==> config.mk <==
export PLATFORM = asap7
export DESIGN_NAME = noc_local_ingress
export DESIGN_NICKNAME = d
export VERILOG_FILES = /design/src/rtl/noc_pkg.sv /design/src/rtl/noc_pkt_fifo.sv /design/src/rtl/noc_local_ingress.sv
export SDC_FILE = /design/constraint.sdc
export NUM_CORES = 1
export LEC_CHECK = 0
export BUFFER_PORTS_ARGS = -buffer_cell BUFx4_ASAP7_75t_R
export CAP_MARGIN = 20
export CORE_MARGIN = 1.5
export CORE_UTILIZATION = 40
export CORNER = WC
export DETAILED_ROUTE_END_ITERATION = 7
export PLACE_DENSITY_LB_ADDON = 0.05
export SLEW_MARGIN = 20
export SYNTH_ARGS = -nofsm -noshare
export SYNTH_HDL_FRONTEND = slang
export SYNTH_SLANG_ARGS = --single-unit
==> constraint.sdc <==
# times in ps, capacitances in fF
create_clock -name clk -period 920 [get_ports clk]
set_clock_uncertainty 5 [all_clocks]
set_input_delay 184 -clock clk [delete_from_list [all_inputs] [get_ports clk]]
set_output_delay 184 -clock clk [all_outputs]
set_load 2 [all_outputs]
==> src/rtl/noc_pkg.sv <==
// Shared constants, state enums and the packet-queue entry type for the
// router-side local ingress port.
package noc_pkg;

  localparam logic [5:0] HDR_MARK      = 6'b101111;
  localparam logic [7:0] TAIL_FLIT     = 8'hFF;
  localparam int         FLITS_PER_PKT = 6;
  localparam int         PAYLOAD_BYTES = FLITS_PER_PKT - 2;

  typedef enum logic [1:0] {
    R_HEAD = 2'd0,
    R_DATA = 2'd1,
    R_TAIL = 2'd2
  } rx_state_t;

  typedef enum logic [1:0] {
    E_IDLE = 2'd0,
    E_HEAD = 2'd1,
    E_DATA = 2'd2,
    E_TAIL = 2'd3
  } tx_state_t;

  typedef struct packed {
    logic [1:0]  dest;
    logic [31:0] payload;
  } pkt_entry_t;

  function automatic logic [7:0] payload_byte(input logic [31:0] payload,
                                               input logic [1:0]  idx);
    logic [7:0] b;
    case (idx)
      2'd0:    b = payload[31:24];
      2'd1:    b = payload[23:16];
      2'd2:    b = payload[15:8];
      default: b = payload[7:0];
    endcase
    return b;
  endfunction

endpackage

==> src/rtl/noc_pkt_fifo.sv <==
// Circular packet queue; pointers carry one extra wrap bit so full and empty
// fall out of a pointer compare. Head entry is readable without a pop.
module noc_pkt_fifo
  import noc_pkg::*;
#(
  parameter int DEPTH = 2
) (
  input  logic                       clk,
  input  logic                       rst,
  input  logic                       push,
  input  pkt_entry_t                 push_data,
  input  logic                       pop,
  output pkt_entry_t                 head,
  output logic                       full,
  output logic                       empty,
  output logic [$clog2(DEPTH):0]     count
);

  localparam int AW = $clog2(DEPTH);

  pkt_entry_t  mem [DEPTH];
  logic [AW:0] wr_ptr;
  logic [AW:0] rd_ptr;

  always_ff @(posedge clk or posedge rst) begin
    if (rst) begin
      wr_ptr <= '0;
      rd_ptr <= '0;
      for (int i = 0; i < DEPTH; i++) mem[i] <= '0;
    end else begin
      if (push && !full) begin
        mem[wr_ptr[AW-1:0]] <= push_data;
        wr_ptr              <= wr_ptr + 1'b1;
      end
      if (pop && !empty) rd_ptr <= rd_ptr + 1'b1;
    end
  end

  assign empty = (wr_ptr == rd_ptr);
  assign full  = (wr_ptr[AW] != rd_ptr[AW]) && (wr_ptr[AW-1:0] == rd_ptr[AW-1:0]);
  assign count = wr_ptr - rd_ptr;
  assign head  = mem[rd_ptr[AW-1:0]];

endmodule

==> src/rtl/noc_local_ingress.sv <==
// Router-side endpoint of the NI flit link: reassembles 6-flit packets, queues
// them and replays them with a routing tag. FRAME_CHECK_EN enables header/tail checks.
//
// state  | meaning
// R_HEAD | waiting for a header flit
// R_DATA | collecting the 4 payload bytes, MSB first
// R_TAIL | waiting for the tail; refused while the queue is full
// E_IDLE | queue empty, nothing presented
// E_HEAD | presenting the header of the queue head
// E_DATA | presenting payload bytes of the queue head
// E_TAIL | presenting the tail; its accept pops the entry
module noc_local_ingress
  import noc_pkg::*;
#(
  parameter int         PKT_DEPTH = 2,
  parameter logic [1:0] ROUTER_ID = 2'b00
) (
  input  logic       clk,
  input  logic       rst,
  input  logic [7:0] flit_in,
  input  logic       flit_in_valid,
  output logic       flit_in_ready,
  output logic [7:0] out_flit,
  output logic       out_valid,
  input  logic       out_ready,
  output logic       out_sop,
  output logic       out_eop,
  output logic [1:0] out_dest,
  output logic       out_local,
  output logic       hdr_err,
  output logic       tail_err,
  output logic [7:0] drop_count
);

  localparam int CW = $clog2(PKT_DEPTH) + 1;

  rx_state_t   rx_state;
  logic [1:0]  rx_cnt;
  logic [1:0]  rx_dest;
  logic [31:0] rx_stage;

  tx_state_t   tx_state;
  logic [1:0]  tx_cnt;

  pkt_entry_t  q_head;
  pkt_entry_t  q_push_data;
  logic        q_full;
  logic        q_empty;
  logic [CW-1:0] q_count;
  logic        q_push;
  logic        q_pop;
  logic        q_more;

  logic        in_acc;
  logic        out_acc;
  logic        hdr_ok;
  logic        tail_ok;
  logic        drop_evt;

`ifdef FRAME_CHECK_EN
  assign hdr_ok  = (flit_in[7:2] == HDR_MARK);
  assign tail_ok = (flit_in == TAIL_FLIT);
`else
  assign hdr_ok  = 1'b1;
  assign tail_ok = 1'b1;
`endif

  // A full queue refuses only the tail; a pop in the same cycle does not bypass.
  assign flit_in_ready = !(rx_state == R_TAIL && q_full);
  assign in_acc        = flit_in_valid && flit_in_ready;

  assign q_push      = in_acc && (rx_state == R_TAIL) && tail_ok;
  assign q_push_data = '{dest: rx_dest, payload: rx_stage};
  assign drop_evt    = in_acc && (((rx_state == R_HEAD) && !hdr_ok) ||
                                  ((rx_state == R_TAIL) && !tail_ok));

  always_ff @(posedge clk or posedge rst) begin
    if (rst) begin
      rx_state   <= R_HEAD;
      rx_cnt     <= 2'd0;
      rx_dest    <= 2'd0;
      rx_stage   <= 32'd0;
      hdr_err    <= 1'b0;
      tail_err   <= 1'b0;
      drop_count <= 8'd0;
    end else begin
      hdr_err  <= 1'b0;
      tail_err <= 1'b0;
      if (in_acc) begin
        case (rx_state)
          R_HEAD: begin
            if (hdr_ok) begin
              rx_dest  <= flit_in[1:0];
              rx_cnt   <= 2'd0;
              rx_state <= R_DATA;
            end else begin
              hdr_err <= 1'b1;
            end
          end
          R_DATA: begin
            rx_stage <= {rx_stage[23:0], flit_in};
            rx_cnt   <= rx_cnt + 2'd1;
            if (rx_cnt == 2'(PAYLOAD_BYTES - 1)) rx_state <= R_TAIL;
          end
          R_TAIL: begin
            if (!tail_ok) tail_err <= 1'b1;
            rx_state <= R_HEAD;
          end
          default: rx_state <= R_HEAD;
        endcase
      end
      if (drop_evt && (drop_count != 8'hFF)) drop_count <= drop_count + 8'd1;
    end
  end

  noc_pkt_fifo #(
    .DEPTH(PKT_DEPTH)
  ) u_fifo (
    .clk      (clk),
    .rst      (rst),
    .push     (q_push),
    .push_data(q_push_data),
    .pop      (q_pop),
    .head     (q_head),
    .full     (q_full),
    .empty    (q_empty),
    .count    (q_count)
  );

  assign out_acc = out_valid && out_ready;
  assign q_pop   = out_acc && (tx_state == E_TAIL);
  // Looks ahead at this edge's push so a fresh packet is presented one cycle
  // after its tail, and consecutive packets run back to back.
  assign q_more  = q_push || (q_count > (q_pop ? CW'(1) : CW'(0)));

  always_ff @(posedge clk or posedge rst) begin
    if (rst) begin
      tx_state <= E_IDLE;
      tx_cnt   <= 2'd0;
    end else begin
      case (tx_state)
        E_IDLE: if (q_more) tx_state <= E_HEAD;
        E_HEAD: begin
          if (out_ready) begin
            tx_cnt   <= 2'd0;
            tx_state <= E_DATA;
          end
        end
        E_DATA: begin
          if (out_ready) begin
            tx_cnt <= tx_cnt + 2'd1;
            if (tx_cnt == 2'(PAYLOAD_BYTES - 1)) tx_state <= E_TAIL;
          end
        end
        E_TAIL: if (out_ready) tx_state <= q_more ? E_HEAD : E_IDLE;
        default: tx_state <= E_IDLE;
      endcase
    end
  end

  // Presented flit is decoded from the egress state and the un-popped queue
  // head, so it cannot move while a stalled flit waits for out_ready.
  always_comb begin
    out_flit  = 8'd0;
    out_valid = 1'b0;
    out_sop   = 1'b0;
    out_eop   = 1'b0;
    out_dest  = 2'd0;
    case (tx_state)
      E_HEAD: begin
        out_flit  = {HDR_MARK, q_head.dest};
        out_valid = 1'b1;
        out_sop   = 1'b1;
        out_dest  = q_head.dest;
      end
      E_DATA: begin
        out_flit  = payload_byte(q_head.payload, tx_cnt);
        out_valid = 1'b1;
        out_dest  = q_head.dest;
      end
      E_TAIL: begin
        out_flit  = TAIL_FLIT;
        out_valid = 1'b1;
        out_eop   = 1'b1;
        out_dest  = q_head.dest;
      end
      default: ;
    endcase
  end

  assign out_local = out_valid && (out_dest == ROUTER_ID);

  logic unused_ok;
  assign unused_ok = q_empty;

endmodule

==> asap7_excerpts/config.mk <==
# Some lines of asap7/config.mk
# The design's config.mk overrides what is set with ?=.
export DONT_USE_CELLS          = *x1p*_ASAP7* *xp*_ASAP7*
export DONT_USE_CELLS          += SDF* ICG*
export MIN_ROUTING_LAYER       ?= M2
export MIN_CLK_ROUTING_LAYER   ?= M4
export MAX_ROUTING_LAYER       ?= M7
==> asap7_excerpts/tech.lef <==
# Some lines of asap7/lef/asap7_tech_1x_201209.lef
LAYER M1
  TYPE ROUTING ;
  DIRECTION VERTICAL ;
  PITCH 0.036 ;
  WIDTH 0.018 ;
END M1
LAYER M2
  TYPE ROUTING ;
  DIRECTION HORIZONTAL ;
  WIDTH 0.018 ;
  PITCH 0.045 0.036 ;
END M2
LAYER M3
  TYPE ROUTING ;
  DIRECTION VERTICAL ;
  PITCH 0.036 ;
  WIDTH 0.018 ;
END M3
LAYER M4
  TYPE ROUTING ;
  DIRECTION HORIZONTAL ;
  PITCH 0.048 ;
  WIDTH 0.024 ;
END M4
LAYER M5
  TYPE ROUTING ;
  DIRECTION VERTICAL ;
  PITCH 0.048 ;
  WIDTH 0.024 ;
END M5
LAYER M6
  TYPE ROUTING ;
  DIRECTION HORIZONTAL ;
  PITCH 0.064 ;
  WIDTH 0.032 ;
END M6
LAYER M7
  TYPE ROUTING ;
  DIRECTION VERTICAL ;
  PITCH 0.064 ;
  WIDTH 0.032 ;
  TYPE ROUTING ;
  DIRECTION VERTICAL ;
END M7
# Some lines of asap7/lef/asap7sc7p5t_28_R_1x_220121a.lef
SITE asap7sc7p5t
  CLASS CORE ;
  SIZE 0.054 BY 0.270 ;
END asap7sc7p5t
==> asap7_excerpts/setRC.tcl <==
# Some lines of asap7/setRC.tcl
# Resistance in kohm and capacitance in fF, per um of wire. Final timing uses extracted values instead.
set_layer_rc -layer M2 -resistance 4.62311E-02 -capacitance 1.84542E-01
set_layer_rc -layer M3 -resistance 3.63251E-02 -capacitance 1.53955E-01
set_layer_rc -layer M4 -resistance 2.03083E-02 -capacitance 1.89434E-01
set_layer_rc -layer M5 -resistance 1.93005E-02 -capacitance 1.71593E-01
set_layer_rc -layer M6 -resistance 1.18619E-02 -capacitance 1.76146E-01
set_layer_rc -layer M7 -resistance 1.25311E-02 -capacitance 1.47030E-01
set_wire_rc -signal -resistance 3.23151E-02 -capacitance 1.73323E-01
set_wire_rc -clock -resistance 5.13971E-02 -capacitance 1.44549E-01
==> asap7_excerpts/cells.lib <==
/* An excerpt, not the whole library; the values are those that the flow read. It holds, for a
   selection of cell families, the type with the most instances after synthesis of run 1. It also
   covers part of the worst setup path after synthesis of run 1. Some of that path's arcs have their
   delay table, with only the index points near the path's slews and loads. Where several tables fit
   an arc's edges, the slowest sets its delay; tables that set no delay on this path are left out.
   The other tables are samples, cut to their first index points. All files have the units and
   conditions of the first. Everything else is left out. */
/* asap7/lib/NLDM/asap7sc7p5t_AO_RVT_SS_nldm_211120.lib.gz */
library (asap7sc7p5t_AO_RVT_SS_nldm_211120) {
  delay_model : table_lookup;
  capacitive_load_unit (1,ff);
  leakage_power_unit : "1pW";
  time_unit : "1ps";
  voltage_unit : "1V";
  input_threshold_pct_fall : 50;
  input_threshold_pct_rise : 50;
  nom_temperature : 100;
  nom_voltage : 0.63;
  output_threshold_pct_fall : 50;
  output_threshold_pct_rise : 50;
  slew_lower_threshold_pct_fall : 10;
  slew_lower_threshold_pct_rise : 10;
  slew_upper_threshold_pct_fall : 90;
  slew_upper_threshold_pct_rise : 90;
  operating_conditions (PVT_0P63V_100C) {
    process : 1;
    temperature : 100;
    voltage : 0.63;
  }
  lu_table_template (delay_template_7x7_x1) {
    variable_1 : input_net_transition;
    variable_2 : total_output_net_capacitance;
  }
  cell (AO221x1_ASAP7_75t_R) {
    area : 0.1458;
    pin (Y) {
      direction : output;
      function : "(A1 * A2) + (B1 * B2) + (C)";
      max_capacitance : 46.08;
      timing () {
        related_pin : "A2";
        timing_sense : positive_unate;
        timing_type : combinational;
        when : "(A1 * B1 * !B2 * !C)";
        cell_fall (delay_template_7x7_x1) {
          index_1 ("10, 20");
          index_2 ("0.72, 1.44, 2.88");
          values ( \
            "45.8792, 51.4081, 60.4842", \
            "48.1024, 53.6493, 62.7112" \
          );
        }
      }
    }
    pin (A1) {
      direction : input;
      capacitance : 0.437155;
    }
    pin (A2) {
      direction : input;
      capacitance : 0.404668;
    }
    pin (B1) {
      direction : input;
      capacitance : 0.483656;
    }
    pin (B2) {
      direction : input;
      capacitance : 0.451061;
    }
    pin (C) {
      direction : input;
      capacitance : 0.447895;
    }
  }
  cell (AOI21x1_ASAP7_75t_R) {
    area : 0.11664;
    leakage_power () {
      value : 1808.77;
    }
    pin (Y) {
      direction : output;
      function : "(!A1 * !B) + (!A2 * !B)";
      max_capacitance : 23.04;
    }
    pin (A1) {
      direction : input;
      capacitance : 1.02945;
    }
    pin (A2) {
      direction : input;
      capacitance : 0.885352;
    }
    pin (B) {
      direction : input;
      capacitance : 1.06635;
    }
  }
}
/* asap7/lib/NLDM/asap7sc7p5t_INVBUF_RVT_SS_nldm_220122.lib.gz */
library (asap7sc7p5t_INVBUF_RVT_SS_nldm_211120) {
  lu_table_template (delay_template_7x7_x1) {
    variable_1 : input_net_transition;
    variable_2 : total_output_net_capacitance;
  }
  cell (BUFx2_ASAP7_75t_R) {
    area : 0.0729;
    leakage_power () {
      value : 1885.9;
    }
    pin (Y) {
      direction : output;
      function : "A";
      max_capacitance : 92.16;
    }
    pin (A) {
      direction : input;
      capacitance : 0.5065;
    }
  }
  cell (BUFx6f_ASAP7_75t_R) {
    area : 0.1458;
    pin (Y) {
      direction : output;
      function : "A";
      max_capacitance : 184.32;
      timing () {
        related_pin : "A";
        timing_sense : positive_unate;
        timing_type : combinational;
        cell_fall (delay_template_7x7_x1) {
          index_1 ("5, 10, 20, 40, 80, 160");
          index_2 ("5.76, 11.52");
          values ( \
            "26.8166, 32.4494", \
            "28.6431, 34.2268", \
            "32.1925, 37.8381", \
            "39.0962, 44.7122", \
            "49.4843, 55.4354", \
            "63.2342, 69.599" \
          );
        }
      }
    }
    pin (A) {
      direction : input;
      capacitance : 1.11924;
    }
  }
}
/* asap7/lib/NLDM/asap7sc7p5t_OA_RVT_SS_nldm_211120.lib.gz */
library (asap7sc7p5t_OA_RVT_SS_nldm_211120) {
  lu_table_template (delay_template_7x7_x1) {
    variable_1 : input_net_transition;
    variable_2 : total_output_net_capacitance;
  }
  cell (OA211x2_ASAP7_75t_R) {
    area : 0.11664;
    pin (Y) {
      direction : output;
      function : "(A1 * B * C) + (A2 * B * C)";
      max_capacitance : 92.16;
      timing () {
        related_pin : "C";
        timing_sense : positive_unate;
        timing_type : combinational;
        when : "(A1 * A2 * B)";
        cell_fall (delay_template_7x7_x1) {
          index_1 ("10, 20, 40");
          index_2 ("1.44, 2.88, 5.76");
          values ( \
            "56.8892, 63.1709, 73.0247", \
            "60.2558, 66.5479, 76.3532", \
            "67.6786, 73.9354, 83.786" \
          );
        }
      }
    }
    pin (A1) {
      direction : input;
      capacitance : 0.452518;
    }
    pin (A2) {
      direction : input;
      capacitance : 0.481403;
    }
    pin (B) {
      direction : input;
      capacitance : 0.364942;
    }
    pin (C) {
      direction : input;
      capacitance : 0.375156;
    }
  }
}
/* asap7/lib/NLDM/asap7sc7p5t_SEQ_RVT_SS_nldm_220123.lib */
library (asap7sc7p5t_SEQ_RVT_SS_nldm_220123) {
  lu_table_template (delay_template_7x7) {
    variable_1 : input_net_transition;
    variable_2 : total_output_net_capacitance;
  }
  power_lut_template (passive_power_template_7x1) {
    variable_1 : input_transition_time;
  }
  cell (DFFASRHQNx1_ASAP7_75t_R) {
    area : 0.37908;
    leakage_power () {
      value : 4004.39;
    }
    pin (QN) {
      direction : output;
      function : "IQN";
      max_capacitance : 46.08;
      timing () {
        related_pin : "CLK";
        timing_sense : non_unate;
        timing_type : rising_edge;
        cell_fall (delay_template_7x7) {
          index_1 ("5, 10");
          index_2 ("1.44, 2.88");
          values ( \
            "89.6984, 103.894", \
            "91.5516, 105.75" \
          );
        }
      }
    }
    pin (CLK) {
      direction : input;
      capacitance : 0.433982;
      internal_power () {
        when : "(!D * !RESETN * !SETN * !QN)";
        rise_power (passive_power_template_7x1) {
          index_1 ("5, 10");
          values ( \
            "0.212268, 0.210696" \
          );
        }
      }
    }
    pin (D) {
      direction : input;
      capacitance : 0.527811;
    }
    pin (RESETN) {
      direction : input;
      capacitance : 0.704025;
    }
    pin (SETN) {
      direction : input;
      capacitance : 1.02641;
    }
    ff (IQN,IQNN) {
      clear : "!SETN";
      clocked_on : "CLK";
      next_state : "!D";
      preset : "!RESETN";
    }
  }
}
/* asap7/lib/NLDM/asap7sc7p5t_SIMPLE_RVT_SS_nldm_211120.lib.gz */
library (asap7sc7p5t_SIMPLE_RVT_SS_nldm_211120) {
  lu_table_template (delay_template_7x7_x1) {
    variable_1 : input_net_transition;
    variable_2 : total_output_net_capacitance;
  }
  cell (AND2x2_ASAP7_75t_R) {
    area : 0.08748;
    leakage_power () {
      value : 2258.46;
    }
    pin (Y) {
      direction : output;
      function : "(A * B)";
      max_capacitance : 92.16;
    }
    pin (A) {
      direction : input;
      capacitance : 0.447496;
    }
    pin (B) {
      direction : input;
      capacitance : 0.490388;
    }
  }
  cell (NAND2x1_ASAP7_75t_R) {
    area : 0.08748;
    leakage_power () {
      value : 1019.9;
    }
    pin (Y) {
      direction : output;
      function : "(!A) + (!B)";
      max_capacitance : 46.08;
      timing () {
        related_pin : "B";
        timing_sense : negative_unate;
        timing_type : combinational;
        cell_rise (delay_template_7x7_x1) {
          index_1 ("10, 20, 40, 80");
          index_2 ("0.72, 1.44, 2.88, 5.76");
          values ( \
            "13.9611, 18.9133, 28.3629, 46.9443", \
            "17.548, 22.3197, 31.8669, 50.5575", \
            "23.1055, 29.3877, 39.2225, 57.8283", \
            "30.7731, 39.3122, 52.6255, 72.7843" \
          );
        }
      }
    }
    pin (A) {
      direction : input;
      capacitance : 0.924899;
    }
    pin (B) {
      direction : input;
      capacitance : 0.924444;
    }
  }
  cell (OR3x1_ASAP7_75t_R) {
    area : 0.08748;
    pin (Y) {
      direction : output;
      function : "(A) + (B) + (C)";
      max_capacitance : 46.08;
      timing () {
        related_pin : "C";
        timing_sense : positive_unate;
        timing_type : combinational;
        cell_fall (delay_template_7x7_x1) {
          index_1 ("5, 10, 20");
          index_2 ("0.72, 1.44, 2.88");
          values ( \
            "43.1336, 48.6578, 57.6897", \
            "44.2832, 49.8127, 58.8612", \
            "46.2898, 51.8108, 60.8392" \
          );
        }
      }
    }
    pin (A) {
      direction : input;
      capacitance : 0.549179;
    }
    pin (B) {
      direction : input;
      capacitance : 0.510903;
    }
    pin (C) {
      direction : input;
      capacitance : 0.511424;
    }
  }
}
# Word level (Yosys, flattened, before mapping)
# Cells that the tools add are included.
# totals
reg_bits	114
word_cells	94
# op_classes
muxes	26
eq_ne	18
n_reduce_logical	27
n_addsub	5
bitwise_logic	2
magnitude_cmp	4
# ops
op	count
34-bit 2-to-1 mux	4
68-bit bitwise mux	1
8-bit case mux with 3 select lines	2
34-bit demux with 1-bit select	1
2-bit 2-to-1 mux	9
2-bit equality test, second input constant	6
2-bit != test, second input constant	6
2-bit case mux with 2 select lines	3
1-bit logical AND	10
2-bit by 1-bit adder with 2-bit output, second input constant	4
2-bit zero test	4
2-bit case mux with 4 select lines	1
2-bit AND reduction	4
2-bit by 1-bit equality test with 1-bit output, second input constant	3
1-bit 2-to-1 mux	5
5-bit AND reduction	1
2-bit greater-or-equal comparator, second input constant	2
1-bit inverter with 2-bit output	2
2-bit nonzero test	2
1-bit zero test	3
3-bit AND reduction	1
3-bit OR reduction	1
2-bit equality test	1
2-bit by 1-bit greater-than comparator with 1-bit output	1
other kinds (5)	5

# Logic depth before layout (Yosys ltp)
# Gate-level depths: netlist of run 1.
# depth
depth_word	11
mapped_depth	7

# Modules after synthesis
# Synthesis of run 1 repeated with hierarchy kept, for this count alone.
# unflattened
cells_unflattened	653
area_unflattened_um2	94.624
# by_module_without_submodules
module	seq_area_each_um2	area_per_inst_um2	instances	cells_each
noc_pkt_fifo	27.294	59.180	1	378
noc_local_ingress	15.921	35.444	1	275

# Least setup slack after synthesis of run 1
# Ideal clock, no wire load.
# synth_path
path_kind	reg-to-output
startpoint	register tx_cnt[0]
endpoint	output port out_flit[2]
path_stages_with_launch	7
t_arrival_ps	351.1
t_required_ps	731.0
slack_ps	379.9
cell_sequence	DFFASRHQNx1 > BUFx6f > BUFx6f > OR3x1 > OA211x2 > AO221x1 > NAND2x1
# synth_between
elab_chain_len	3
word_cells_on_any_way	5
cone_classes	eq/ne (2); mux (2); reduce/logical (1)
# synth_rtl
element	line_no	rtl
start, declared	noc_local_ingress.sv:43	logic [1:0] tx_cnt;
start signal, assigned	noc_local_ingress.sv:151	tx_cnt <= tx_cnt + 2'd1;
2-bit equality test, or another cell as far along	noc_pkg.sv:31	case (idx)
8-bit case mux with 3 select lines (*)	noc_pkg.sv:31	
8-bit case mux with 3 select lines (*)	noc_local_ingress.sv:169	case (tx_state)
end, declared	noc_local_ingress.sv:23	output logic [7:0] out_flit,
# Mark *: on every way between the ends. The rest lies on a longest branch, timed or not.

# Worst setup path after layout of run 1
# layout_path
startpoint	register tx_cnt[1]
endpoint	output port out_flit[1]
# Same word-level chain as after synthesis.

# Use of the excerpt's cells after synthesis of run 1
# synth_cell_usage
lib_cell	count	area_um2
DFFASRHQNx1	114	43.215
AND2x2	101	8.835
AOI21x1	91	10.614
NAND2x1	35	3.062
BUFx2	29	2.114
OR3x1	23	2.012
OA211x2	16	1.866
BUFx6f	7	1.021
AO221x1	5	0.729
other types (27)	129	12.174
all cells	550	85.643

# Slew, load and delay along the worst setup path after synthesis of run 1
# Ideal clock, no wire load.
# synth_path_start
path_kind	reg-to-output
launch_clk_at_ps	0.0
# synth_path_arcs
lib_cell	arc	edges	in_slew_ps	fanout	load_fF	arc_delay_ps	t_out_ps
DFFASRHQNx1	CLK to QN	rise to fall	0.0	3	2.81	101.4	101.4
BUFx6f	A to Y	fall to fall	59.4	10	5.98	44.4	145.7
BUFx6f	A to Y	fall to fall	19.1	10	5.88	32.0	177.7
OR3x1	C to Y	fall to fall	17.2	1	0.37	43.0	220.8
OA211x2	C to Y	fall to fall	15.8	1	0.40	54.3	275.1
AO221x1	A2 to Y	fall to fall	19.2	1	0.92	49.5	324.6
NAND2x1	B to Y	fall to rise	21.3	1	2.00	26.5	351.1
# synth_capture
t_arrival_ps	351.1
t_required_ps	731.0
slack_ps	379.9

==> run_results.csv, run 1 <==
group,metric,value,unit
run_status,status,"completed",
min_path,holdCritPathClass,"reg -> reg",
finish,final_layout_size_suffix_gt1_share,34.1,%
sta,rsz0062_at_grt,"no",
sta,slew_violations,0,
sta,slew_headroom,29.0,%
global_routing,grt_max_degree,73,
sta,fin_crit_sh,95.0,%
place,gp_congestion,0.555,
drt,firstDrtPassIters,3,
cts,cts_buffer_depth,2,
cts,cts_tree,"done",
job,drv_cap,0,
drt,drt_first_iter_violations,105,
global_routing,grt_use_total,7.08,%
synth,synth.largest_area_cell,"DFFASRHQNx1",
cts,cts_resized,0,
die,rows,53,
drt,via_per_inst,6.70,
global_routing,grt_use_m3,13.7,%
drt,ant_nets,0,
setup_path,crit_fanout,17,
power_and_ir_drop,p_leak,1040,nW
global_routing,grt_pass1_vias,5014,
drt,vias,5361,
die,die-area,311,um^2
cts,cts_root_buffer,"BUFx4",
cts,cts.htree.levels,4,
setup_path,crit_slowest_cell,"DFFASRHQNx1",
cts,postCtsHoldBufs,0,
synth,synthTopCellsByCount,"114 x DFFASRHQNx1, 101 x AND2x2, 91 x AOI21x1, 35 x NAND2x1, 29 x BUFx2",
sta,fin_crit,874,ps
global_routing,m4_usage,2.11,%
finish,largest-register,"u_fifo.mem",
place,port_buffers,26,
finish,n_fill_cell,1083,
power_and_ir_drop,max-vdd-ir-drop,0.00196,V
setup_path,end_kind,"output pin",
sta,setup_viol,0,
synth,yosys.cell_count.top_type,"DFFASRHQNx1",
synth,ys.warnings.count,1,
die,die_y,17.6,um
synth,synthTopCellsByArea,"DFFASRHQNx1 50%, AOI21x1 12%, AND2x2 10%, NAND2x1 3.6%, OA21x2 2.7%",
place,dp_hpwl,1130,um
drt,drc_errors,0,
place,placedCellCount,764,
sta,fmax,1140,MHz
cts,path_clk_slew,21,ps
synth,ys_seq_area_share,50.5,%
sta,fin_tns_setup,0,ps
power_and_ir_drop,powerDensity,5660,mW/mm^2
drt,postRouteWirelength,1730,um
global_routing,overflow,0,
finish,fin_cells,800,
synth,yosysTopAreaCellShare,50.5,%
setup_path,r2r_setup_slack,333,ps
setup_path,critPathMaxStageDelay,165,ps
sta,hold_violations,0,
global_routing,grt_use_m2,17.5,%
die,boundaryPins,37,
setup_path,critPathKind,"reg -> out",
setup_path,worstPathArrival,685,ps
setup_path,start_kind,"flop",
setup_path,required,731,ps
cts,cts_sinks,114,
synth,syn_area,85.6,um^2
cts,clk_latency,123,ps
die,initial_core_util,41.0,%
die,dieWidth,17.6,um
synth,yosys_register_bits,114,
finish,area_growth,15.4,%
finish,top_regs,"u_fifo.mem x68, rx_stage x32",
finish,largest_reg_flops,68,
cts,cts_setup_buffers,0,
synth,async_flop_share,100,%
synth,avgSynthCellArea,0.156,um^2
global_routing,grt_first_pass_wirelength,2740,um
finish,fin_util,47.4,%
finish,antennaDiodeCount,0,
global_routing,top_usage_layer,"M2",
setup_path,cp_cell_sequence,"INVx1 -> OA211x2 -> OR3x1 -> AO21x1 -> OA21x2 -> BUFx4",
synth,ys.flop_type,"DFFASRHQNx1",
synth,ys_types,36,
drt,wl_per_cell,2.16,um
cts,cts_buffers,17,
sta,tightestPinTransition,227,ps
die,coreArea,209,um^2
finish,nets,693,
synth,synthCells,550,
[final cells by class]
class	instances	area [um^2]	share of cell area (%)
tie cells	124	5.42	5.49
flip-flops and latches	114	43.2	43.7
inverters	20	0.933	0.945
clock inverters	10	0.889	0.900
multi-input cells	365	37.0	37.4
clock buffers	22	4.20	4.25
repair buffers	39	4.07	4.12
well taps	106	3.09	3.13
[stage by stage]
step | power, W | worst slack, ps | area, um^2 | hold WS, ps
floorplan | 0.000396 | 193 | 91.0 | 73.9
global placement | 0.000431 | 187 | 93.0 | 77.0
detailed placement | 0.000433 | 178 | 93.0 | 77.2
CTS | 0.000561 | 47.2 | 98.1 | 77.9
global route | 0.000581 | 16.1 | 98.8 | 80.3
finish | 0.000560 | 45.7 | 98.8 | 76.9
[cell families after synthesis]
logic type | count (synthesis) | synth area share [%]
compound gates | 167 | 22.2
xor+xnor | 5 | 0.936
buf+inv | 69 | 6.26
flops | 114 | 50.5
other cells | 2 | 0.102
simple gates | 193 | 20.1
[metal layers]
layer  part of all wire, %  routed length, um
M3                      48                830
M6                       0                  0
M4                     5.3                 91
M7                       0                  0
M5                     1.2                 21
M2                      45                781
[path summary, 6_finish.rpt]
kind                             startpoint             end  depth (start not counted)
setup / recovery                  tx_cnt[1]     out_flit[1]                          6
hold / removal               u_fifo.mem[50]  u_fifo.mem[50]                          1
setup reg to reg           u_fifo.rd_ptr[0]  u_fifo.mem[22]                          6
hold reg to reg              u_fifo.mem[50]  u_fifo.mem[50]                          1
max in group asynchronous               rst  u_fifo.mem[62]                          3
min in group asynchronous               rst       rx_cnt[1]                          2
[cell usage in the layout (no fill, tap or decap), drive strengths merged, types with 13 or more instances in the layout]
cell and count:
DFFASRHQN 114, TIEHI 114, AND2 102, AOI21 91
BUF 61, NAND2 36, INV 30, OA21 23
OR3 23, AO21 21, OA211 16, OR2 13
[worst max-delay path, delay by kind of cell (launching register included)]
kind / cells / cell delay [ps]
buf+inv: 2 / 178
simple gates: 1 / 46
flops: 1 / 165
compound gates: 3 / 171
[power breakdown]
part | total, W | internal, W | switching [W]
sequential | 0.000231 | 0.000183 | 0.0000474
clock | 0.000129 | 0.0000778 | 0.0000512
combinational | 0.000200 | 0.000107 | 0.0000923
Note: power is estimated with default switching activity, not from simulation.
==> inputs of run 2 (changes only) <==
ABC_AREA = 1   (was not set)
==> run 2 against run 1 <==
Against the previous run:
- final cell count is 22% higher
- power grew 23%
- worst hold slack better by 4.8 ps
- cell area increased by 18%
- clock power is essentially flat
- sequential share of layout area down 6.7 points
- critical endpoint is now out_flit[3]
==> run_results.csv, run 2 <==
group,metric,value,unit
synth,ys.flop_type,"DFFASRHQNx1",
finish,top_regs,"u_fifo.mem x68, rx_stage x32",
drt,drc_errors,0,
setup_path,r2r_setup_slack,261,ps
place,placedCellCount,939,
setup_path,path_common_cell,"AOI211x1",
synth,yosys.cell_count.top_type,"INVx1",
sta,fin_tns_setup,0,ps
global_routing,grt_first_pass_wirelength,3150,um
cts,cts_buffer_depth,2,
cts,cts_tree,"done",
setup_path,worstPathArrival,569,ps
synth,synthCells,721,
synth,synthAdderAreaFrac,0,%
finish,n_fill_cell,1387,
finish,antennaDiodeCount,0,
cts,cts_root_buffer,"BUFx4",
global_routing,grt_pass1_vias,6000,
synth,synth.largest_area_cell,"DFFASRHQNx1",
cts,cts_setup_buffers,0,
drt,drt_first_iter_violations,113,
die,die_y,19.1,um
setup_path,critPathKind,"reg -> out",
drt,wl_per_cell,2.01,um
sta,slew_headroom,24.6,%
global_routing,grt_use_total,6.77,%
synth,avgSynthCellArea,0.143,um^2
synth,yosysTopAreaCellShare,41.9,%
sta,tightestPinTransition,241,ps
drt,drt-m2-wl,858,um
finish,area_growth,12.9,%
finish,final_common_cell,"INVx1",
setup_path,path_buf_inv,2,
die,dieWidth,19.1,um
cts,cts.htree.levels,4,
setup_path,start_kind,"flop",
synth,ys_types,29,
cts,path_clk_slew,23,ps
drt,postRouteWirelength,1950,um
synth,synth_simple_gate_area_share,26.3,%
setup_path,worstReg2RegStart,"u_fifo.rd_ptr[0]",
finish,final_layout_size_suffix_gt1_share,15.0,%
place,port_buffers,26,
place,dp_hpwl,1260,um
run_status,status,"completed",
drt,wl_m4,98,um
job,drv_cap,0,
power_and_ir_drop,p_leak,945,nW
min_path,holdCritPathClass,"in -> reg",
die,rows,59,
global_routing,overflow,0,
sta,rsz0062_at_grt,"no",
die,die-area,363,um^2
min_path,hold_path_depth,2,
setup_path,reg2reg_depth,7,
setup_path,rr_endpoint,"u_fifo.mem[37]",
synth,async_flop_share,100,%
finish,multi_input_area,48.6,um^2
synth,synthTopCellsByArea,"DFFASRHQNx1 42%, NAND3x1 11%, OAI21x1 8.4%, NAND2x1 6.1%, NOR2x1 5.4%",
setup_path,end_kind,"output pin",
setup_path,crit_family,"buffers and inverters",
drt,wl_m3,968,um
cts,cts_sinks,114,
die,boundaryPins,37,
synth,syn_area,103,um^2
finish,regArea,43.2,um^2
global_routing,grt_max_degree,66,
drt,ant_nets,0,
setup_path,critPathMaxStageDelay,117,ps
sta,slew_violations,0,
place,gp_congestion,0.523,
cts,postCtsHoldBufs,0,
drt,via_per_inst,6.34,
synth,synth_xor_area_share,1.26,%
power_and_ir_drop,max-vdd-ir-drop,0.00287,V
finish,largest_reg_flops,68,
synth,synth_comb_area_leader,"simple AND/OR/NAND/NOR gates",
finish,fin_util,45.6,%
min_path,hp-start,"out_ready",
finish,largest-register,"u_fifo.mem",
cts,cts_buffers,17,
drt,vias,6173,
setup_path,crit_slowest_cell,"BUFx3",
sta,hold_violations,0,
finish,mostFrequentLayoutCells,"118 x INVx1, 114 x DFFASRHQNx1, 114 x TIEHIx1",
die,initial_core_util,40.4,%
drt,firstDrtPassIters,4,
synth,yosys_register_bits,114,
power_and_ir_drop,powerDensity,5930,mW/mm^2
setup_path,crit_fanout,52,
synth,ys_seq_area_share,41.9,%
sta,setup_viol,0,
setup_path,cp_cell_sequence,"BUFx3 -> AND2x2 -> AOI211x1 -> AOI211x1 -> AOI21x1 -> BUFx4",
synth,ys.warnings.count,1,
cts,cts_resized,0,
sta,fin_crit,758,ps
setup_path,worstSetupStartpoint,"u_fifo.rd_ptr[0]",
die,coreArea,255,um^2
cts,clk_latency,124,ps
finish,nets,854,
sta,fmax,1320,MHz
finish,fin_cells,973,
synth,synthTopCellsByCount,"120 x INVx1, 114 x DFFASRHQNx1, 74 x OAI21x1, 72 x NAND2x1, 69 x NAND3x1",
min_path,min_to,"tx_state[1]",
synth,synth_compound_area_share,19.6,%
setup_path,required,731,ps
sta,fin_crit_sh,82.4,%
==> run 2: cell types whose count changed after synthesis, sizes merged, moves of 48 or more <==
cell and delta:
OAI21 +70, NOR2 +62, AND2 -81, INV +101, NAND3 +70, AOI21 -81
NAND2 +48
==> run 2: power by group <==
part | total [W] | switching (W) | internal [W]
logic | 0.000353 | 0.000217 | 0.000135
clock network | 0.000130 | 0.0000583 | 0.0000712
registers | 0.000208 | 0.0000350 | 0.000173
==> run 2: area by class of cell <==
type	instances	share of cell area, %
multi-input combinational	425	41.7
sequential	114	37.1
tie	124	4.65
inverter	121	4.64
timing repair buffer	39	3.75
clock buffer	18	3.07
tap	118	2.95
clock inverter	14	2.14
==> run 2: cells by family (layout without fill, tap and decap cells) <==
kind of cell,count (synthesis),in the layout
AND/OR/NAND/NOR,242,242
other,2,124
flip-flops,114,114
AO/OA/AOI/OAI,175,175
XOR/XNOR,8,8
buffers and inverters,180,192
==> run 2: worst max-delay path by stage <==
stage,to,slack (ps),cells after the start
2_1_floorplan,rx_cnt[0],193,1
3_3_place_gp,u_fifo.mem[37],266,7
3_5_place_dp,u_fifo.mem[37],263,7
4_1_cts,out_flit[0],155,7
5_1_grt,out_flit[0],138,7
6_report,out_flit[3],162,6
==> run 2: per-layer routing <==
metal	global-route usage (%)	vias to the layer above	share of wire, %
M4	1.74	27	5.0
M2	16.1	3593	44
M7	0	-	0
M3	13.7	170	50
M6	0	0	0
M5	1.41	0	1.4
M1	-	2383	-
==> run 2: stage by stage <==
step	total power [W]	setup slack (ps)	hold WS (ps)	area, um^2
detailed placement	0.000561	263	87.7	110
finish	0.000690	162	81.8	117
global route	0.000723	138	74.1	117
floorplan	0.000514	193	82.7	109
global placement	0.000557	266	86.0	110
CTS	0.000691	155	77.9	116
